### src/rtl/stack_mem_ctrl.sv
`default_nettype none
// stack_mem_ctrl: data-stack sequencer for the Forth CPU.
// Owns the stack pointer and drives a single-port, 1-cycle-read-latency stack RAM.
module stack_mem_ctrl #(
  parameter int DW    = 12,
  parameter int AW    = 12,
  parameter int BASE  = 75,
  parameter int LIMIT = 127
) (
  input  logic          clk,
  input  logic          rst,
  input  logic          cmd_valid,
  input  logic [1:0]    cmd_op,
  input  logic [DW-1:0] cmd_data,
  output logic          cmd_ready,
  output logic          rsp_valid,
  output logic [DW-1:0] rsp_data,
  input  logic          rsp_ready,
  output logic          err_ovf,
  output logic          err_udf,
  output logic [AW-1:0] sp,
  output logic [AW-1:0] depth,
  output logic [AW-1:0] mem_addr,
  output logic          mem_we,
  output logic [DW-1:0] mem_wdata,
  output logic          mem_re,
  input  logic [DW-1:0] mem_rdata
);

  localparam logic [1:0]    OP_PUSH = 2'b01;
  localparam logic [1:0]    OP_POP  = 2'b10;
  localparam logic [1:0]    OP_SET  = 2'b11;
  localparam logic [AW-1:0] BASE_A  = AW'(BASE);
  localparam logic [AW-1:0] LIMIT_A = AW'(LIMIT);
  localparam logic [AW-1:0] ONE_A   = AW'(1);

  typedef enum logic [2:0] {
    IDLE   = 3'd0,
    WR     = 3'd1,
    RD     = 3'd2,
    RDWAIT = 3'd3,
    RSP    = 3'd4
  } state_t;

  state_t        state;
  state_t        state_nx;
  logic [AW-1:0] new_sp;
  logic          push_ok;
  logic          pop_ok;
  logic          set_ok;

  assign new_sp    = cmd_data[AW-1:0];
  assign cmd_ready = (state == IDLE);
  assign rsp_valid = (state == RSP);
  assign depth     = sp - BASE_A;

  always_ff @(posedge clk) begin
    if (rst) state <= IDLE;
    else     state <= state_nx;
  end

  always_comb begin
    push_ok  = (sp < LIMIT_A);
    pop_ok   = (sp > BASE_A);
    set_ok   = (new_sp >= BASE_A) && (new_sp <= LIMIT_A);
    state_nx = state;
    case (state)
      IDLE: begin
        if (cmd_valid) begin
          if (cmd_op == OP_PUSH && push_ok)     state_nx = WR;
          else if (cmd_op == OP_POP && pop_ok)  state_nx = RD;
        end
      end
      WR:      state_nx = IDLE;
      RD:      state_nx = RDWAIT;
      RDWAIT:  state_nx = RSP;
      RSP:     if (rsp_ready) state_nx = IDLE;
      default: state_nx = IDLE;
    endcase
  end

  // RAM strobes are registered at the accept edge so they are live during WR/RD;
  // address and write data simply hold outside those cycles.
  always_ff @(posedge clk) begin
    if (rst) begin
      sp        <= BASE_A;
      rsp_data  <= '0;
      err_ovf   <= 1'b0;
      err_udf   <= 1'b0;
      mem_we    <= 1'b0;
      mem_re    <= 1'b0;
      mem_addr  <= '0;
      mem_wdata <= '0;
    end else begin
      err_ovf <= 1'b0;
      err_udf <= 1'b0;
      mem_we  <= 1'b0;
      mem_re  <= 1'b0;
      case (state)
        IDLE: begin
          if (cmd_valid) begin
            case (cmd_op)
              OP_PUSH: begin
                if (push_ok) begin
                  mem_we    <= 1'b1;
                  mem_addr  <= sp;
                  mem_wdata <= cmd_data;
                end else begin
                  err_ovf <= 1'b1;
                end
              end
              OP_POP: begin
                if (pop_ok) begin
                  mem_re   <= 1'b1;
                  mem_addr <= sp - ONE_A;
                end else begin
                  err_udf <= 1'b1;
                end
              end
              OP_SET: begin
                if (set_ok) sp <= new_sp;
                else        err_ovf <= 1'b1;
              end
              default: ;
            endcase
          end
        end
        WR:      sp <= sp + ONE_A;
        RD:      sp <= sp - ONE_A;
        RDWAIT:  rsp_data <= mem_rdata;
        default: ;
      endcase
    end
  end

endmodule
`default_nettype wire

### config.mk
export PLATFORM = asap7
export DESIGN_NAME = stack_mem_ctrl
export DESIGN_NICKNAME = d
export VERILOG_FILES = /design/src/rtl/stack_mem_ctrl.sv
export SDC_FILE = /design/constraint.sdc
export NUM_CORES = 1
export LEC_CHECK = 0
export ABC_AREA = 1
export BUFFER_PORTS_ARGS = -buffer_cell BUFx2_ASAP7_75t_R
export CORE_MARGIN = 1
export CORE_UTILIZATION = 35
export CORNER = TC
export DETAILED_ROUTE_END_ITERATION = 12
export GPL_TIMING_DRIVEN = 0
export PLACE_DENSITY_LB_ADDON = 0.3
export SETUP_SLACK_MARGIN = 15.0
export SLEW_MARGIN = 10
export SYNTH_ARGS = -nofsm -noshare
export SYNTH_HDL_FRONTEND = slang
export SYNTH_SLANG_ARGS = --single-unit
### constraint.sdc
# times in ps, capacitances in fF
create_clock -name clk -period 260 [get_ports clk]
set_clock_uncertainty 10 [all_clocks]
set_input_delay 26 -clock clk [delete_from_list [all_inputs] [get_ports clk]]
set_output_delay 26 -clock clk [all_outputs]
set_load 10 [all_outputs]
==> flow_summary.toml <==
[timing]
hold_viol = 0
final.min_clock_period_ps = 319
fin_tns_setup_ps = -2284
setup_violations = 55
whs_ps = 2.68
rsz0062_at_grt = "true"
period_share_pct = 123
worst_pin_slew_ps = 114
slew_viol_final = 0
worst_slew_margin_rel_pct = 64.4
fmax_ghz = 3.13
fin_ws_ps = -59.1

[clock_network]
clk_pin_slew_worst_paths_ps = 31
tritoncts = "built"
clkSinkCount = 55
root_buffer = "BUFx4"
numCtsBuffers = 5
clk_path_buf_depth = 2
cts_max_level = 2
clock_latency_ps = 61

[routing]
drcViolationCount = 0
antenna_left = 0
firstDrtPassIters = 4
wl_um = 1350
wl_per_cell_um = 1.83
vias_per_cell = 6.13
vias = 4520
drt_iter0_markers = 25

[synthesis]
seq_area_frac_synth_pct = 30.1
yosys_warnings = 1
synth_area_sq_um = 53.3
netlist_instances = 457
ys_types = 32
syn_avg_cell_area_sq_um = 0.117
synth-seq-cells = 55
synth_fp_nets = 487

[critical_path]
cp-endpoint = "mem_addr[9]"
crit_start = "sp[1]"
crit_arrival_ps = 358
reg2reg_depth = 11
worstSetupPathType = "reg2reg"
crit_required_ps = 299
end_kind = "flop"
r2r_slack_ps = -59
r2r-end = "mem_addr[9]"
start_kind = "flop"
r2r_start = "sp[1]"
crit_fanout = 4

[grt]
grt_pass1_wl_um = 2070
overflow = 0
grt_pass1_vias = 4213
grt_usage_pct = 7.83
grt_max_degree = 17

[finish]
stdcell_area_sq_um = 78.7
drive_gt1_share_pct = 50.7
area_growth_syn_to_layout_pct = 47.5
nets = 677
diodes = 0

[pwr]
netSwitchingPower_w = 0.000371
power_frac_seq_pct = 30.6
p_sw_share_pct = 40.4
clockPowerShare_pct = 17.2
power_density_nw_per_um2 = 11600
ir_worst_vdd_v = 0.00311
internal_power_w = 0.000546
combPwrFrac_pct = 52.3
p_leak_nw = 93.1

[place]
dpl_cell_area_sq_um = 63.8
gp_congestion = 0.544
port_buffers = 95
hpwl_um = 969

[floorplan]
die_h_um = 14.3
die-width_um = 14.3
core_area_sq_um = 150
dieArea_sq_um = 206
design.portCount = 96
start_util_pct = 35.7
num_rows = 45

[job]
maxCapViolations = 0

[outcome]
violations = "setup timing"
outcome = "finished, violations left"

[hold_path]
holdCritPathClass = "in2reg"
stage by stage:
| stage | util, % | cells | worst slack, ps | power, W |
|---|---|---|---|---|
| after floorplan | - | 457 | -72.4 | 0.000590 |
| after global placement | 42.7 | 642 | -73.4 | 0.000653 |
| after detailed placement | 42.7 | 642 | -76.0 | 0.000655 |
| after CTS | 49.6 | 715 | -58.0 | 0.000888 |
| after global routing | 52.6 | 737 | -70.7 | 0.000942 |
| final | 52.6 | 737 | -59.1 | 0.000917 |
layer usage:
layer	track usage (%)	wire, um
M7	0	0
M3	15.4	667
M2	17.9	533
M6	0	0
M5	2.74	58
M4	1.96	92
what timing repair did:
action | 4_1_cts | 5_1_grt
hold endpoints to repair | 21 | 0
setup buffers | 36 | 23
hold buffers | 26 | 0
setup endpoints to repair | 64 | 64
pin swaps | 58 | 38
gates cloned | 4 | 1
resized for setup | 118 | 55
cells by family (layout without fill, tap and decap cells):
| group | after synthesis | after routing | share of synthesized area [%] |
|---|---|---|---|
| xor gates and xnor gates | 15 | 15 | 4.51 |
| DFF | 55 | 55 | 30.1 |
| buffers and inverters | 106 | 296 | 11.4 |
| AOI/OAI and AO/OA | 123 | 123 | 25.4 |
| and+or+nand+nor | 158 | 158 | 28.6 |
cells in the final DEF (no fill, tap or decap), types with 12 or more instances in the layout:
cell and count:
OAI21x1 39, BUFx6f 37, OR4x1 12, OA211x2 12
NAND2x2 18, BUFx12f 14, BUFx2 110, NAND2x1 22
AOI21x1 35, DFFHQNx1 52, BUFx3 39, AO21x1 26
INVx1 61, XOR2x2 15, NOR2x2 15, NOR2x1 56
critical path: stages (launching register included):
cell and delay, ps:
DFFHQNx2 69, BUFx3 25, BUFx6f 19, OR3x2 44
NOR2x2 19, NOR2x2 18, OAI21x1 21, INVx1 15
OAI21x1 13, BUFx3 28, NOR2x1 13, NOR2x1 11
worst min path at each step:
stage / start / to / cells past startpoint
2_1_floorplan: cmd_data[0] / mem_wdata[0] / 2
4_1_cts: rst / sp[7] / 3
3_3_place_gp: cmd_data[9] / mem_wdata[9] / 3
5_1_grt: mem_rdata[7] / rsp_data[7] / 3
6_report: rst / sp[7] / 3
3_5_place_dp: cmd_data[9] / mem_wdata[9] / 3
registers in the layout (all words and copies together) (netlist names):
name       flops
err_ovf        1
err_udf        1
mem_addr      12
mem_re         1
mem_wdata     12
mem_we         1
rsp_data      12
sp            12
state          3
area by class of cell:
cell class	count	area, sq um
Fill cell	740	70.9
Timing Repair Buffer	183	18.5
Clock buffer	6	0.948
Sequential cell	55	16.1
Buffer	24	2.86
Tap cell	90	2.62
Clock inverter	1	0.0729
Inverter	82	4.34
Multi-Input combinational cell	296	33.3
power by group through the flow:
stage	registers, W	logic, W	clock network [W]
finish	0.000280	0.000479	0.000157
global route	0.000281	0.000494	0.000167
CTS	0.000280	0.000447	0.000161
detailed placement	0.000293	0.000361	0
global placement	0.000293	0.000360	0
floorplan	0.000294	0.000296	0
synth_stat cells:
| library cell | count | share of area (%) |
|---|---|---|
| OR3x1 | 1 | 0.16 |
| INVx4 | 1 | 0.16 |
| AND4x1 | 1 | 0.19 |
| OA22x2 | 1 | 0.27 |
| AO21x1 | 27 | 4.4 |
| OR4x1 | 12 | 2.3 |
| NAND3x1 | 4 | 1.2 |
| BUFx6f | 5 | 1.4 |
| INVx5 | 1 | 0.19 |
| AOI21x1 | 35 | 7.7 |
| NOR3x1 | 2 | 0.60 |
| INVx3 | 2 | 0.27 |
| OA211x2 | 12 | 2.6 |
| OA21x2 | 6 | 1.1 |
| DFFHQNx1 | 55 | 30 |
| BUFx3 | 7 | 1.1 |
| BUFx2 | 11 | 1.5 |
| AOI22x1 | 2 | 0.55 |
| XOR2x2 | 15 | 4.5 |
| AND2x2 | 16 | 2.6 |
| AND3x1 | 9 | 1.5 |
| NOR2x2 | 6 | 1.6 |
| NOR3x2 | 1 | 0.55 |
| OAI21x1 | 39 | 8.5 |
| INVx1 | 72 | 5.9 |
| INVx2 | 6 | 0.66 |
| NAND2x2 | 4 | 1.1 |
| NAND2x1 | 36 | 5.9 |
| AO22x1 | 1 | 0.25 |
| BUFx4f | 1 | 0.22 |
| NOR2x1 | 65 | 11 |
| OR2x2 | 1 | 0.16 |
(Power assumes the default switching activity.)
